### src/rtl/chirp_ctrl_pkg.sv
// Shared opcodes, state encoding and reset constants for the chirp command sequencer.
// Build option: CHIRP_SEQ_PREAMBLE_EN adds the preamble state to the state encoding.
package chirp_ctrl_pkg;

    localparam logic [7:0] OP_CFG   = 8'hA1;
    localparam logic [7:0] OP_LOAD  = 8'hA2;
    localparam logic [7:0] OP_START = 8'hA3;
    localparam logic [7:0] OP_ABORT = 8'hA4;

    localparam int PREAMBLE_LEN = 8;

    localparam logic [3:0] SF_MIN = 4'd7;
    localparam logic [3:0] SF_MAX = 4'd12;
    localparam logic [3:0] SF_RST = 4'd7;
    localparam int unsigned BW_RST  = 0;
    localparam int unsigned DIV_RST = 1;

    typedef enum logic [2:0] {
        ST_IDLE,
        ST_CFG_ARG,
        ST_LOAD_LEN,
        ST_LOAD_DATA,
        ST_TX_ISSUE,
        ST_TX_WAIT
`ifdef CHIRP_SEQ_PREAMBLE_EN
        , ST_PREAMBLE
`endif
    } state_e;

    function automatic logic sf_in_range(input logic [3:0] sf);
        return (sf >= SF_MIN) && (sf <= SF_MAX);
    endfunction

endpackage

### src/rtl/chirp_sym_ram.sv
// Symbol buffer for the chirp sequencer: synchronous write port, asynchronous read port.
module chirp_sym_ram
    import chirp_ctrl_pkg::*;
#(
    parameter int ADDR_WIDTH = 6,
    parameter int WORD_WIDTH = 8
) (
    input  logic                  i_clk,
    input  logic                  i_we,
    input  logic [ADDR_WIDTH-1:0] i_waddr,
    input  logic [WORD_WIDTH-1:0] i_wdata,
    input  logic [ADDR_WIDTH-1:0] i_raddr,
    output logic [WORD_WIDTH-1:0] o_rdata
);

    logic [WORD_WIDTH-1:0] mem_q [0:(2**ADDR_WIDTH)-1];

    // NOTE: the array has no reset so it maps onto plain storage cells; only words written by a LOAD are ever read.
    always_ff @(posedge i_clk) begin
        if (i_we) begin
            mem_q[i_waddr] <= i_wdata;
        end
    end

    assign o_rdata = mem_q[i_raddr];

endmodule

### src/rtl/chirp_seq_ctrl.sv
// Command parser and transmit sequencer between the UART RX byte stream and the chirp generator.
// Build option: CHIRP_SEQ_PREAMBLE_EN prefixes every transmission with symbol-0 preamble chirps.
module chirp_seq_ctrl
    import chirp_ctrl_pkg::*;
#(
    parameter int MAX_SF_WIDTH     = 8,
    parameter int BW_BITWIDTH      = 2,
    parameter int ADDR_WIDTH       = 6,
    parameter int DATA_WIDTH       = 8,
    parameter int DIVIDER_BITWIDTH = 7
) (
    input  logic                        i_clk,
    input  logic                        i_rst,
    input  logic                        i_rx_valid,
    input  logic [DATA_WIDTH-1:0]       i_rx_data,
    input  logic                        i_chirp_done,
    output logic [3:0]                  o_sf,
    output logic [BW_BITWIDTH-1:0]      o_bw,
    output logic [DIVIDER_BITWIDTH-1:0] o_div,
    output logic [MAX_SF_WIDTH-1:0]     o_symbol,
    output logic                        o_chirp_start,
    output logic                        o_busy,
    output logic                        o_done,
    output logic                        o_err
);

    localparam int DEPTH = 1 << ADDR_WIDTH;
    localparam int LEN_W = ADDR_WIDTH + 1;
    localparam logic [LEN_W-1:0]      LEN_ONE = LEN_W'(1);
    localparam logic [ADDR_WIDTH-1:0] IDX_ONE = ADDR_WIDTH'(1);

    state_e                        state_q, state_d;
    logic [1:0]                    cfg_cnt_q, cfg_cnt_d;
    logic [3:0]                    sf_arg_q, sf_arg_d;
    logic [BW_BITWIDTH-1:0]        bw_arg_q, bw_arg_d;
    logic [LEN_W-1:0]              len_q, len_d;
    logic [ADDR_WIDTH-1:0]         wr_idx_q, wr_idx_d;
    logic [ADDR_WIDTH-1:0]         idx_q, idx_d;
    logic [3:0]                    sf_q, sf_d;
    logic [BW_BITWIDTH-1:0]        bw_q, bw_d;
    logic [DIVIDER_BITWIDTH-1:0]   div_q, div_d;
    logic [MAX_SF_WIDTH-1:0]       symbol_q, symbol_d;
    logic                          chirp_start_q, chirp_start_d;
    logic                          busy_q, busy_d;
    logic                          done_q, done_d;
    logic                          err_q, err_d;
`ifdef CHIRP_SEQ_PREAMBLE_EN
    logic [2:0]                    pre_cnt_q, pre_cnt_d;
    logic                          pre_wait_q, pre_wait_d;
`endif

    logic                          ram_we;
    logic [ADDR_WIDTH-1:0]         ram_raddr;
    logic [MAX_SF_WIDTH-1:0]       ram_rdata;
    logic                          rx_abort;
    logic                          rx_len_bad;
    logic                          last_wr;
    logic                          last_sym;

    assign rx_abort   = i_rx_valid && (i_rx_data == OP_ABORT);
    assign rx_len_bad = (i_rx_data == '0) || (int'(i_rx_data) > DEPTH);
    assign last_wr    = (LEN_W'(wr_idx_q) == (len_q - LEN_ONE));
    assign last_sym   = (LEN_W'(idx_q) == (len_q - LEN_ONE));
    assign ram_we     = (state_q == ST_LOAD_DATA) && i_rx_valid;
    // In IDLE the read port already points at word 0 so START can issue the first symbol immediately.
    assign ram_raddr  = (state_q == ST_IDLE) ? '0 : idx_q;

    chirp_sym_ram #(
        .ADDR_WIDTH (ADDR_WIDTH),
        .WORD_WIDTH (MAX_SF_WIDTH)
    ) u_sym_ram (
        .i_clk   (i_clk),
        .i_we    (ram_we),
        .i_waddr (wr_idx_q),
        .i_wdata (i_rx_data[MAX_SF_WIDTH-1:0]),
        .i_raddr (ram_raddr),
        .o_rdata (ram_rdata)
    );

    // NOTE: every path assigns a default first, so no partially-assigned signal can infer a latch.
    always_comb begin
        state_d       = state_q;
        cfg_cnt_d     = cfg_cnt_q;
        sf_arg_d      = sf_arg_q;
        bw_arg_d      = bw_arg_q;
        len_d         = len_q;
        wr_idx_d      = wr_idx_q;
        idx_d         = idx_q;
        sf_d          = sf_q;
        bw_d          = bw_q;
        div_d         = div_q;
        symbol_d      = symbol_q;
        chirp_start_d = 1'b0;
        busy_d        = busy_q;
        done_d        = 1'b0;
        err_d         = 1'b0;
`ifdef CHIRP_SEQ_PREAMBLE_EN
        pre_cnt_d     = pre_cnt_q;
        pre_wait_d    = pre_wait_q;
`endif

        case (state_q)
            ST_IDLE: begin
                if (i_rx_valid) begin
                    case (i_rx_data)
                        OP_CFG: begin
                            cfg_cnt_d = '0;
                            state_d   = ST_CFG_ARG;
                        end
                        OP_LOAD: state_d = ST_LOAD_LEN;
                        OP_START: begin
                            if (len_q == '0) begin
                                err_d = 1'b1;
                            end else begin
                                busy_d        = 1'b1;
                                idx_d         = '0;
                                chirp_start_d = 1'b1;
`ifdef CHIRP_SEQ_PREAMBLE_EN
                                symbol_d   = '0;
                                pre_cnt_d  = '0;
                                pre_wait_d = 1'b1;
                                state_d    = ST_PREAMBLE;
`else
                                // First issue rides on the START edge; TX_ISSUE serves the later symbols.
                                symbol_d = ram_rdata;
                                state_d  = ST_TX_WAIT;
`endif
                            end
                        end
                        OP_ABORT: state_d = ST_IDLE;
                        default:  err_d   = 1'b1;
                    endcase
                end
            end

            ST_CFG_ARG: begin
                if (i_rx_valid) begin
                    case (cfg_cnt_q)
                        2'd0: begin
                            sf_arg_d  = i_rx_data[3:0];
                            cfg_cnt_d = 2'd1;
                        end
                        2'd1: begin
                            bw_arg_d  = i_rx_data[BW_BITWIDTH-1:0];
                            cfg_cnt_d = 2'd2;
                        end
                        default: begin
                            state_d = ST_IDLE;
                            if (sf_in_range(sf_arg_q)) begin
                                sf_d  = sf_arg_q;
                                bw_d  = bw_arg_q;
                                div_d = i_rx_data[DIVIDER_BITWIDTH-1:0];
                            end else begin
                                err_d = 1'b1;
                            end
                        end
                    endcase
                end
            end

            ST_LOAD_LEN: begin
                if (i_rx_valid) begin
                    if (rx_len_bad) begin
                        err_d   = 1'b1;
                        state_d = ST_IDLE;
                    end else begin
                        len_d    = i_rx_data[LEN_W-1:0];
                        wr_idx_d = '0;
                        state_d  = ST_LOAD_DATA;
                    end
                end
            end

            ST_LOAD_DATA: begin
                if (i_rx_valid) begin
                    if (last_wr) begin
                        state_d = ST_IDLE;
                    end else begin
                        wr_idx_d = wr_idx_q + IDX_ONE;
                    end
                end
            end

            ST_TX_ISSUE: begin
                if (rx_abort) begin
                    busy_d  = 1'b0;
                    state_d = ST_IDLE;
                end else begin
                    chirp_start_d = 1'b1;
                    symbol_d      = ram_rdata;
                    state_d       = ST_TX_WAIT;
                end
            end

            ST_TX_WAIT: begin
                if (rx_abort) begin
                    busy_d  = 1'b0;
                    state_d = ST_IDLE;
                end else if (i_chirp_done) begin
                    if (last_sym) begin
                        done_d  = 1'b1;
                        busy_d  = 1'b0;
                        state_d = ST_IDLE;
                    end else begin
                        idx_d   = idx_q + IDX_ONE;
                        state_d = ST_TX_ISSUE;
                    end
                end
            end

`ifdef CHIRP_SEQ_PREAMBLE_EN
            ST_PREAMBLE: begin
                if (rx_abort) begin
                    busy_d  = 1'b0;
                    state_d = ST_IDLE;
                end else if (!pre_wait_q) begin
                    chirp_start_d = 1'b1;
                    symbol_d      = '0;
                    pre_wait_d    = 1'b1;
                end else if (i_chirp_done) begin
                    if (pre_cnt_q == 3'(PREAMBLE_LEN - 1)) begin
                        idx_d   = '0;
                        state_d = ST_TX_ISSUE;
                    end else begin
                        pre_cnt_d  = pre_cnt_q + 3'd1;
                        pre_wait_d = 1'b0;
                    end
                end
            end
`endif

            default: state_d = ST_IDLE;
        endcase
    end

    // NOTE: state registers use non-blocking assignments so every flop samples the pre-edge values.
    always_ff @(posedge i_clk) begin
        if (i_rst) begin
            state_q       <= ST_IDLE;
            cfg_cnt_q     <= '0;
            sf_arg_q      <= '0;
            bw_arg_q      <= '0;
            len_q         <= '0;
            wr_idx_q      <= '0;
            idx_q         <= '0;
            sf_q          <= SF_RST;
            bw_q          <= BW_BITWIDTH'(BW_RST);
            div_q         <= DIVIDER_BITWIDTH'(DIV_RST);
            symbol_q      <= '0;
            chirp_start_q <= 1'b0;
            busy_q        <= 1'b0;
            done_q        <= 1'b0;
            err_q         <= 1'b0;
`ifdef CHIRP_SEQ_PREAMBLE_EN
            pre_cnt_q     <= '0;
            pre_wait_q    <= 1'b0;
`endif
        end else begin
            state_q       <= state_d;
            cfg_cnt_q     <= cfg_cnt_d;
            sf_arg_q      <= sf_arg_d;
            bw_arg_q      <= bw_arg_d;
            len_q         <= len_d;
            wr_idx_q      <= wr_idx_d;
            idx_q         <= idx_d;
            sf_q          <= sf_d;
            bw_q          <= bw_d;
            div_q         <= div_d;
            symbol_q      <= symbol_d;
            chirp_start_q <= chirp_start_d;
            busy_q        <= busy_d;
            done_q        <= done_d;
            err_q         <= err_d;
`ifdef CHIRP_SEQ_PREAMBLE_EN
            pre_cnt_q     <= pre_cnt_d;
            pre_wait_q    <= pre_wait_d;
`endif
        end
    end

    assign o_sf          = sf_q;
    assign o_bw          = bw_q;
    assign o_div         = div_q;
    assign o_symbol      = symbol_q;
    assign o_chirp_start = chirp_start_q;
    assign o_busy        = busy_q;
    assign o_done        = done_q;
    assign o_err         = err_q;

endmodule

### config.mk
export PLATFORM = asap7
export DESIGN_NAME = chirp_seq_ctrl
export DESIGN_NICKNAME = d
export VERILOG_FILES = /design/src/rtl/chirp_ctrl_pkg.sv /design/src/rtl/chirp_sym_ram.sv /design/src/rtl/chirp_seq_ctrl.sv
export SDC_FILE = /design/constraint.sdc
export NUM_CORES = 1
export LEC_CHECK = 0
export ABC_AREA = 1
export BUFFER_PORTS_ARGS = -buffer_cell BUFx2_ASAP7_75t_R
export CORE_AREA = 2 2 26.3 32.5
export CORNER = TC
export CTS_CLUSTER_SIZE = 16
export DETAILED_ROUTE_END_ITERATION = 6
export DIE_AREA = 0 0 28.3 34.5
export HOLD_SLACK_MARGIN = 12.0
export PLACE_DENSITY = 0.78
export SLEW_MARGIN = 25
export SYNTH_ARGS = -nofsm -noshare
export SYNTH_HDL_FRONTEND = slang
export SYNTH_SLANG_ARGS = --single-unit
### constraint.sdc
# times in ps, capacitances in fF
create_clock -name i_clk -period 840 [get_ports i_clk]
set_input_delay 42 -clock i_clk [delete_from_list [all_inputs] [get_ports i_clk]]
set_output_delay 42 -clock i_clk [all_outputs]
set_load 2 [all_outputs]
==> impl_results.md, run 1 <==
* Status: finished with violations
* Failing checks: slew limit
* DRC Markers at 0
* CP required at ~920 ps
* Sequential power share at 55.3%
* P per Cell Area at 3260 nW/µm²
* Wire length on M3 at 4730 µm
* Routability Congestion at just under 0.6
* Delay-heaviest family, CP: buffers and inverters
* Top FF cell, synth: DFFHQNx1
* Vias in the first global route at approximately 26000
* Yosys warns at 1
* Period utilisation layout at 71.2%
* Die width at 28.3 µm
* Comb pwr share at 2.0%
* Commonest non-fill, non-tap cell in the layout: DFFHQNx1
* R2r endpoint: o_symbol[2]
* Upper clock frequency limit at 1670 MHz
* Async S/R FF share, synth at 0%
* Share of layout cells above drive strength 1 at 19.2%
* Seq/Total Area, Yosys at 37.9%
* Worst vdd ir at 0.00138 V
* CP Max Fanout at 97
* Core Region at 733 µm²
* Slew margin rel. at -7.60%
* Launching point of the worst reg2reg path: state_q[0]
* Slew Viols, Final at 25
* CP Data Arrival Time at 681 ps
* GRT Util Overall at 11.5%
* Initial core utilization at 59.5%
* First-pass GRT wire length at 14300 µm
* GRT overflow at 0
* Crit path kind: flip-flop to flip-flop
* Hold Path End: o_busy
* Most frequent cell on the critical path: AOI21x1
* Final Hold Vio Count at 0
* M2 WL at 3450 µm
* Drt via density at ~8.0
* Int Pwr at ~1100 µW
* Clock power share at 42.7%
* Worst clock skew at 12.0 ps
* Die height at between 30 and 40 µm
* Drt first pass iters at 4
* 1st-iter DRT viols at 558
* Final ANT Viol Nets at 0
* Max-cap violations at 0
* Bufs on Longest Clock Path at 3
* Cts bufs inserted at 41
* Ordered cell list for the critical path: NAND2x2 > OAI21x1 > BUFx10 > BUFx10 > BUFx24 > BUFx24 > AOI21x1 > OAI21x1 > AOI21x1 > OAI21x1 > NAND2x1 > AOI21x1 > AOI21x1
* # rows at around 110
* H-tree Lvls at 2
* Worst Hold Launch: i_chirp_done
* Psw at roughly 320 µW
* Die area at 976 µm²
* Hold path depth at 7
* Skew-Pair Late Insertion Delay at 102 ps
* Net count after synthesis at 3467
* Mapped cell area at 436 µm²
* Number of fill cells at 3590
* Critical Path Max Stage Delay at ~80 ps
* Port buffer count at 36
* CP endpoint kind: flip-flop
* Final min period at about 600 ps
* Reg2reg setup slack at roughly 240 ps
* RSZ-0062 raised after global routing: false
* P_leak at roughly 0.48 µW
* Synth cell types at 38
* Worst setup margin at 242 ps
* Post-placement setup slack at 314 ps
* Final setup TNS at 0 ps
* Routed wl M4 at around 1000 µm
* Fin nets at between 3000 and 4000
* Switch share at between 20% and 30%
* Largest net degree at the start of global routing at 143
* DRT Wirelength at around 9500 µm
* Min-delay worst type: input pin to flip-flop
* DP Wirelength at 5910 µm
* I/O pin count at 37
* Area growth from synthesis to layout at 1.91%
* TritonCTS clock tree: built
* Slowest-stage cell, CP: DFFHQNx1
* Routed vias at 28300
* Synthesized area per cell at 0.126 µm²
* Commonest cells after routing, fill and taps aside: 566 x DFFHQNx1, 560 x NOR2x1, 460 x NAND2x1
* Nature of the critical path startpoint: flip-flop
* Seq cells post-synth at 567
* Slew @ Worst Pin at 344 ps
* R2R depth at 13
* # diodes at 0
* Post-DR wirelength/cell at around 2.7 µm
* Gate count of the mapped netlist at roughly 3500
* Clock root buffer master: BUFx8
* WP buf/inv at 4
* Post-CTS Setup Repair Bufs at 0
* Sink Count at 567
* Setup violations, final at 0
* Clock slew at reported path FFs at 15 ps
-- power groups by stage --
stage | combinational (µW) | clock (µW) | sequential (µW)
5_1_grt | 29.5 | 645 | 801
4_1_cts | 28.4 | 620 | 804
3_5_place_dp | 28.0 | 0 | 826
6_report | 28.4 | 620 | 803
2_1_floorplan | 20.4 | 0 | 826
3_3_place_gp | 27.9 | 0 | 826
-- state kept, by name (all words and copies together) (netlist names) --
signal           cells
u_sym_ram.mem_q    512
o_symbol             8
len_q                7
o_div                7
idx_q                6
wr_idx_q             6
o_sf                 4
sf_arg_q             4
state_q              3
bw_arg_q             2
cfg_cnt_q            2
o_bw                 2
o_busy               1
o_chirp_start        1
o_done               1
o_err                1
-- cells in the mapped netlist, types with 6 or more instances --
cell	number	area, µm²
AND2x2	80	7.00
AND2x4	7	1.02
AND3x1	27	2.36
AO21x1	234	20.5
AO21x2	6	0.612
AOI211x1	37	6.47
AOI21x1	211	24.6
BUFx2	131	9.55
BUFx3	97	8.49
BUFx4f	17	1.98
BUFx6f	9	1.31
DFFHQNx1	567	165
INVx1	250	10.9
NAND2x1	460	40.2
NAND2x2	46	6.71
NAND3x1	6	0.962
NOR2x1	560	49.0
OA211x2	15	1.75
OA21x2	317	32.4
OAI21x1	319	37.2
OR3x1	10	0.875
XOR2x2	14	2.25
-- metal layers --
layer  track usage [%]  vias up  part of all wire (%)
M6                   0        0                     0
M5                2.08        0                   2.3
M7                   0        -                     0
M2                26.8    15700                    37
M3                24.1     1631                    50
M1                   -    10800                     -
M4                2.43      155                    11
-- repair_timing --
action / in CTS / in global routing
hold buffers: 7 / 0
hold endpoints to repair: 22 / 0
gates resized for setup: 0 / 0
setup endpoints to repair: 0 / 0
-- how the worst max path moves through the flow --
| stage | to | cells past startpoint | startpoint | slack, ps |
|---|---|---|---|---|
| after floorplan | u_sym_ram.mem_q[14][7] | 11 | state_q[1] | 513 |
| after global routing | o_symbol[4] | 13 | state_q[0] | 269 |
| after global placement | o_symbol[3] | 12 | state_q[0] | 328 |
| after CTS | o_symbol[2] | 10 | state_q[0] | 313 |
| after detailed placement | o_symbol[2] | 10 | state_q[0] | 314 |
| final | o_symbol[2] | 13 | state_q[0] | 242 |
-- through the flow --
step	hold WS [ps]	power, µW	utilization [%]	std cells	area (µm²)
final	21.8	1450	60.7	3551	445
after global routing	17.7	1480	60.7	3551	445
after CTS	13.1	1450	60.1	3541	441
after detailed placement	64.1	854	58.1	3482	426
after global placement	62.8	854	58.1	3482	426
after floorplan	52.5	846	-	3455	436
-- logic make-up (layout without fill, tap and decap cells) --
logic type / Yosys count / count (layout) / synth area share, %
AOI/OAI and AO/OA: 1140 / 1140 / 28.3
xor gates and xnor gates: 16 / 16 / 0.588
buffers and inverters: 518 / 390 / 7.84
DFF: 567 / 567 / 37.9
and+or+nand+nor: 1214 / 1214 / 25.4
-- worst reg2reg max path: stages, from the launching register on --
cell,delay [ps]
DFFHQNx1,80
NAND2x2,35
OAI21x1,16
BUFx10,36
BUFx10,109
BUFx24,38
BUFx24,45
AOI21x1,88
OAI21x1,19
AOI21x1,20
OAI21x1,20
NAND2x1,36
AOI21x1,22
AOI21x1,18
-- cell type report --
class	count	area [µm²]	share of cell area, %
inverter	255	11.3	2.54
clock inverter	4	1.25	0.282
sequential	567	165	37.2
tap	224	6.53	1.47
multi-input combinational	2370	237	53.3
timing repair buffer	83	10.5	2.37
clock buffer	48	12.9	2.91
Power figures use the tool's default switching activity.
==> inputs of run 2 (changes only) <==
==> constraint.sdc (replaced) <==
# times in ps, capacitances in fF
create_clock -name i_clk -period 625 [get_ports i_clk]
set_input_delay 31.25 -clock i_clk [delete_from_list [all_inputs] [get_ports i_clk]]
set_output_delay 31.25 -clock i_clk [all_outputs]
set_load 2 [all_outputs]
==> run 2 against run 1 <==
Cell count grew 0.39%. Register-to-register slack got worse by 130 ps. The flow now finishes without violations. Sequential power is 34% higher. Largest power group unchanged. Clock skew increased by 0.77 ps. Highest routed layer is now M6. Critical path type unchanged. Worst setup slack lost 130 ps. Non-clock buffer count increased by 14. Sequential share of layout area is essentially flat. Via count increased by 0.54%.
==> impl_results.md, run 2 (synthesis gave the netlist of run 1 again) <==
* Worst vdd ir at 0.00250 V (was 0.00138 V)
* Routed vias at 28500 (was 28300)
* Period utilisation layout at 82.2% (was 71.2%)
* Final Cell Area at 445 µm² (about the same)
* First-pass GRT wire length at 14500 µm (was 14300 µm)
* TritonCTS clock tree: built (unchanged)
* Largest net degree at the start of global routing at 112 (was 143)
* # rows at 112 (unchanged)
* Commonest cells after routing, fill and taps aside: 566 x DFFHQNx1, 560 x NOR2x1, 460 x NAND2x1 (unchanged)
* Worst setup path start: state_q[0] (unchanged)
* Number of hold buffers added after cts at 19 (was 7)
* M2 WL at 3370 µm (was 3450 µm)
* Sink Count at 567 (unchanged)
* R2R depth at 11 (was 13)
* Area growth from synthesis to layout at 2.04% (was 1.91%)
* Hold path depth at 4 (was 7)
* P_leak at 0.476 µW (was 0.477 µW)
* Share of layout cells above drive strength 1 at 19.5% (was 19.2%)
* Multi-input logic area at 237 µm² (unchanged)
* Routed wl M4 at 1060 µm (was 1050 µm)
* 1st-iter DRT viols at 562 (was 558)
* Die area at 976 µm² (unchanged)
* Upper clock frequency limit at 1950 MHz (was 1670 MHz)
* Cts bufs inserted at 41 (unchanged)
* Top reg by flops: u_sym_ram.mem_q (unchanged)
* FF/Latch Area at 165 µm² (unchanged)
* CP required at 714 ps (was 923 ps)
* DP Wirelength at 5990 µm (was 5910 µm)
* Drt via density at 7.99 (was 7.98)
* CP endpoint kind: flip-flop (unchanged)
* RSZ-0062 raised after global routing: false (unchanged)
* H-tree Lvls at 2 (unchanged)
* Slew Viols, Final at 0 (was 25)
* Slew margin rel. at 25.3% (was -7.60%)
* CTS resizes at 0 (unchanged)
* Skew-Pair Late Insertion Delay at 103 ps (was 102 ps)
* Routability Congestion at 0.591 (was 0.585)
* CP Max Fanout at 71 (was 97)
* Min-delay worst type: input pin to flip-flop (unchanged)
* Drt first pass iters at 4 (unchanged)
* Launching point of the worst reg2reg path: state_q[0] (unchanged)
* Initial core utilization at 59.5% (unchanged)
* I/O pin count at 37 (unchanged)
* Final core occ at 60.7% (about the same)
* Fin nets at 3344 (was 3330)
* Die height at 34.5 µm (unchanged)
* GRT overflow at 0 (unchanged)
* Max reg flops at 512 (unchanged)
* CP Data Arrival Time at 602 ps (was 681 ps)
* Clock slew at reported path FFs at 14 ps (was 15 ps)
* Final ANT Viol Nets at 0 (unchanged)
* Setup violations, final at 0 (unchanged)
* Worst Hold Launch: i_rx_valid (was i_chirp_done)
* Port buffer count at 36 (unchanged)
* Number of fill cells at 3628 (was 3590)
* P per Cell Area at 4410 nW/µm² (was 3260 nW/µm²)
* Post-CTS Setup Repair Bufs at 0 (unchanged)
* Final min period at 514 ps (was 598 ps)
* DRC Markers at 0 (unchanged)
* Status: completed (was finished with violations)
* GRT Util Overall at 11.6% (was 11.5%)
* Core Region at 733 µm² (unchanged)
* Max-cap violations at 0 (unchanged)
* DRT Wirelength at 9500 µm (was 9460 µm)
* Crit path kind: flip-flop to flip-flop (unchanged)
* Hold_ws at 19.4 ps (was 21.8 ps)
* Commonest non-fill, non-tap cell in the layout: DFFHQNx1 (unchanged)
* # diodes at 0 (unchanged)
* Worst clock skew at 12.8 ps (was 12.0 ps)
* Final setup TNS at 0 ps (unchanged)
* Slew @ Worst Pin at 239 ps (was 344 ps)
* Wire length on M3 at 4850 µm (was 4730 µm)
* Final Hold Vio Count at 0 (unchanged)
* Nature of the critical path startpoint: flip-flop (unchanged)
* Vias in the first global route at 25900 (was 25500)
* Die width at 28.3 µm (unchanged)
* Post-DR wirelength/cell at 2.66 µm (about the same)
* Clock root buffer master: BUFx8 (unchanged)
* Post-DP Area at 427 µm² (was 426 µm²)
* Bufs on Longest Clock Path at 3 (unchanged)
run 2: changes by cell type in the layout (fill, tap and decap cells not counted):
cell | before | now
BUFx12 | 0 | 1
BUFx16f | 39 | 37
BUFx2 | 50 | 62
BUFx24 | 7 | 5
BUFx3 | 20 | 24
BUFx6f | 7 | 8
CKINVDCx11 | 2 | 1
CKINVDCx16 | 0 | 1
CKINVDCx20 | 0 | 1
INVx8 | 1 | 0
run 2: worst paths after layout:
check,endpoint,slack (ps)
setup reg to reg,o_symbol[5],111
setup / recovery,o_symbol[5],111
hold reg to reg,len_q[3],64
hold / removal,o_err,19
run 2: per-layer routing:
metal  vias up  track usage, %  part of all wire [%]
M5           2            1.81                   2.1
M3        1688            24.8                    51
M7           -               0                     0
M1       10900               -                     -
M4         153            2.60                    11
M6           0               0                 0.021
M2       15800            26.8                    36
run 2: final cells by class:
cell class | count | share of cell area (%)
Clock buffer | 48 | 2.90
Clock inverter | 4 | 0.386
Inverter | 255 | 2.54
Multi-Input combinational cell | 2370 | 53.2
Sequential cell | 567 | 37.1
Tap cell | 224 | 1.47
Timing Repair Buffer | 97 | 2.39
run 2: worst max-delay path, cell delays in order, from the launching register on:
cell and delay, ps:
DFFHQNx1 79, NAND2x2 35, OAI21x1 39, BUFx10 45, BUFx24 52, AND2x2 52, OAI21x1 15, AOI21x1 18
OAI21x1 27, AOI21x1 22, OAI21x1 26, AOI21x1 14
run 2: power by group:
| group | leakage, µW | total, µW | switching, µW | internal, µW |
|---|---|---|---|---|
| clock | 0.0215 | 845 | 402 | 443 |
| sequential | 0.121 | 1080 | 0.259 | 1080 |
| combinational | 0.333 | 39.2 | 33.2 | 5.67 |
| total | 0.476 | 1960 | 435 | 1530 |
run 2: metrics by stage:
stage	setup WS (ps)	instances	power, µW
after floorplan	298	3455	1140
after global placement	174	3486	1150
after detailed placement	169	3488	1150
after CTS	163	3559	1960
after global routing	127	3565	2000
final	111	3565	1960
==> inputs of run 3 (changes only) <==
--- a/config.mk
+++ b/config.mk
@@ -7,11 +7,11 @@
 export LEC_CHECK = 0
 export ABC_AREA = 1
 export BUFFER_PORTS_ARGS = -buffer_cell BUFx2_ASAP7_75t_R
-export CORE_AREA = 2 2 26.3 32.5
+export CORE_AREA = 2 2 26.9 33.3
 export CORNER = TC
 export CTS_CLUSTER_SIZE = 16
 export DETAILED_ROUTE_END_ITERATION = 6
-export DIE_AREA = 0 0 28.3 34.5
+export DIE_AREA = 0 0 28.9 35.3
 export HOLD_SLACK_MARGIN = 12.0
 export PLACE_DENSITY = 0.78
 export SLEW_MARGIN = 25
==> constraint.sdc (replaced) <==
# times in ps, capacitances in fF
create_clock -name i_clk -period 440 [get_ports i_clk]
set_input_delay 22 -clock i_clk [delete_from_list [all_inputs] [get_ports i_clk]]
set_output_delay 22 -clock i_clk [all_outputs]
set_load 2 [all_outputs]
==> run 3 against run 2 <==
Cell count grew 2.4%. Cell area is 1.3% higher. Worst setup slack lost 75 ps. Global-route usage down 0.37 points. Clock-buffer cell count unchanged. Non-clock buffer count rose by 80. Sequential cell count unchanged. Critical path depth rose by 1.
==> impl_results.md, run 3 (synthesis gave the netlist of run 1 again) <==
* First-pass GRT wire length at 14600 µm (was 14500 µm)
* GRT Util Overall at 11.2% (was 11.6%)
* CP Max Fanout at 44 (was 71)
* RSZ-0062 raised after global routing: false (unchanged)
* Post-CTS Setup Repair Bufs at 0 (unchanged)
* Crit path kind: flip-flop to flip-flop (unchanged)
* Setup violations, final at 0 (unchanged)
* Final setup TNS at 0 ps (unchanged)
* Port buffer count at 36 (unchanged)
* Area growth from synthesis to layout at 3.36% (was 2.04%)
* P per Cell Area at 6150 nW/µm² (was 4410 nW/µm²)
* Period utilisation layout at 91.6% (was 82.2%)
* Hold_ws at 17.2 ps (was 19.4 ps)
* Min-delay worst type: input pin to flip-flop (unchanged)
* Hold path depth at 5 (was 4)
* DP Wirelength at 6500 µm (was 5990 µm)
* Slew margin rel. at 21.2% (was 25.3%)
* Wire length on M3 at 5180 µm (was 4850 µm)
* P_leak at 0.487 µW (was 0.476 µW)
* Core Region at 771 µm² (was 733 µm²)
* M2 WL at 3320 µm (was 3370 µm)
* H-tree Lvls at 2 (unchanged)
* Status: completed (unchanged)
* Drt via density at 7.86 (was 7.99)
* Commonest non-fill, non-tap cell in the layout: DFFHQNx1 (unchanged)
* CP required at 520 ps (was 714 ps)
* CTS resizes at 0 (unchanged)
* Fin nets at 3424 (was 3344)
* # diodes at 0 (unchanged)
* Sink Count at 567 (unchanged)
* Post-DR wirelength/cell at 2.64 µm (was 2.66 µm)
* CP endpoint kind: flip-flop (unchanged)
* Routed wl M4 at 947 µm (was 1060 µm)
* DRC Markers at 0 (unchanged)
* Die width at 28.9 µm (was 28.3 µm)
* CP Data Arrival Time at 483 ps (was 602 ps)
* Max reg flops at 512 (unchanged)
* Upper clock frequency limit at 2480 MHz (was 1950 MHz)
* Slew Viols, Final at 0 (unchanged)
* R2R depth at 12 (was 11)
* GRT overflow at 0 (unchanged)
* Worst vdd ir at 0.00260 V (was 0.00250 V)
* Routed vias at 28700 (was 28500)
* Final ANT Viol Nets at 0 (unchanged)
* Final min period at 403 ps (was 514 ps)
* Vias in the first global route at 25800 (was 25900)
* Die height at 35.3 µm (was 34.5 µm)
* Number of hold buffers added after cts at 29 (was 19)
* Slew @ Worst Pin at 252 ps (was 239 ps)
* Share of layout cells above drive strength 1 at 21.4% (was 19.5%)
* Top reg by flops: u_sym_ram.mem_q (unchanged)
* Nature of the critical path startpoint: flip-flop (unchanged)
* Routability Congestion at 0.596 (was 0.591)
* 1st-iter DRT viols at 504 (was 562)
* # rows at 115 (was 112)
* Clock root buffer master: BUFx8 (unchanged)
* Bufs on Longest Clock Path at 3 (unchanged)
* Final Hold Vio Count at 0 (unchanged)
* Drt first pass iters at 4 (unchanged)
* Skew-Pair Late Insertion Delay at 103 ps (about the same)
* Clock slew at reported path FFs at 14 ps (about the same)
* Worst clock skew at 12.5 ps (was 12.8 ps)
* TritonCTS clock tree: built (unchanged)
* Largest net degree at the start of global routing at 49 (was 112)
* Commonest cells after routing, fill and taps aside: 566 x DFFHQNx1, 560 x NOR2x1, 460 x NAND2x1 (unchanged)
* I/O pin count at 37 (unchanged)
* Cts bufs inserted at 41 (unchanged)
* DRT Wirelength at 9640 µm (was 9500 µm)
* Initial core utilization at 56.6% (was 59.5%)
* Max-cap violations at 0 (unchanged)
* Die area at 1020 µm² (was 976 µm²)
## run 3: cell count changes in the layout (fill, tap and decap cells not counted), sizes merged
cell | previous run | this run
INV | 255 | 256
BUF | 145 | 225
CKINVDC | 4 | 3
## run 3: worst max-delay path: stages (launching register included)
cell      delay (ps)
DFFHQNx1          63
BUFx3             32
AND2x2            23
NAND2x1           14
NAND2x1           17
BUFx10            30
AOI21x1           40
OAI21x1           21
AOI21x1           19
OAI21x1           15
NAND2x1           22
AOI21x1           19
AOI21x1           18
## run 3: per-stage QoR
stage	setup slack [ps]	cells	power [µW]	area, µm²	util [%]
6_report	36.8	3651	2780	451	58.5
5_1_grt	30.9	3651	2820	451	58.5
4_1_cts	47.6	3651	2780	451	58.5
3_5_place_dp	48.6	3570	1630	435	56.4
3_3_place_gp	47.4	3570	1630	435	56.4
2_1_floorplan	113	3455	1610	436	-
## run 3: metal layers
metal	share of wire, %	vias to the layer above	global-route usage [%]
M1	-	11000	-
M2	34	15900	25.2
M3	54	1572	25.4
M4	9.8	145	1.63
M5	2.0	2	1.68
M6	0.010	0	0
M7	0	-	0
## run 3: layout make-up
type,count,area (µm²)
clock buffers,48,12.9
clock inverters,4,1.25
fillers,3729,320
inverters,255,11.3
multi-input cells,2370,237
flip-flops and latches,567,165
well taps,230,6.71
repair buffers,177,16.7
## run 3: final timing paths
check / from / end / slack [ps]
hold / removal: i_rx_data[4] / len_q[4] / 17
setup reg to reg: state_q[0] / o_symbol[6] / 37
setup / recovery: state_q[0] / o_symbol[6] / 37
hold reg to reg: len_q[3] / len_q[3] / 64
## run 3: report_power, final
part / switching, µW / internal (µW) / total [µW]
Clock: 561 / 623 / 1180
Combinational: 48.2 / 10.5 / 59.1
Sequential: 0.281 / 1530 / 1530
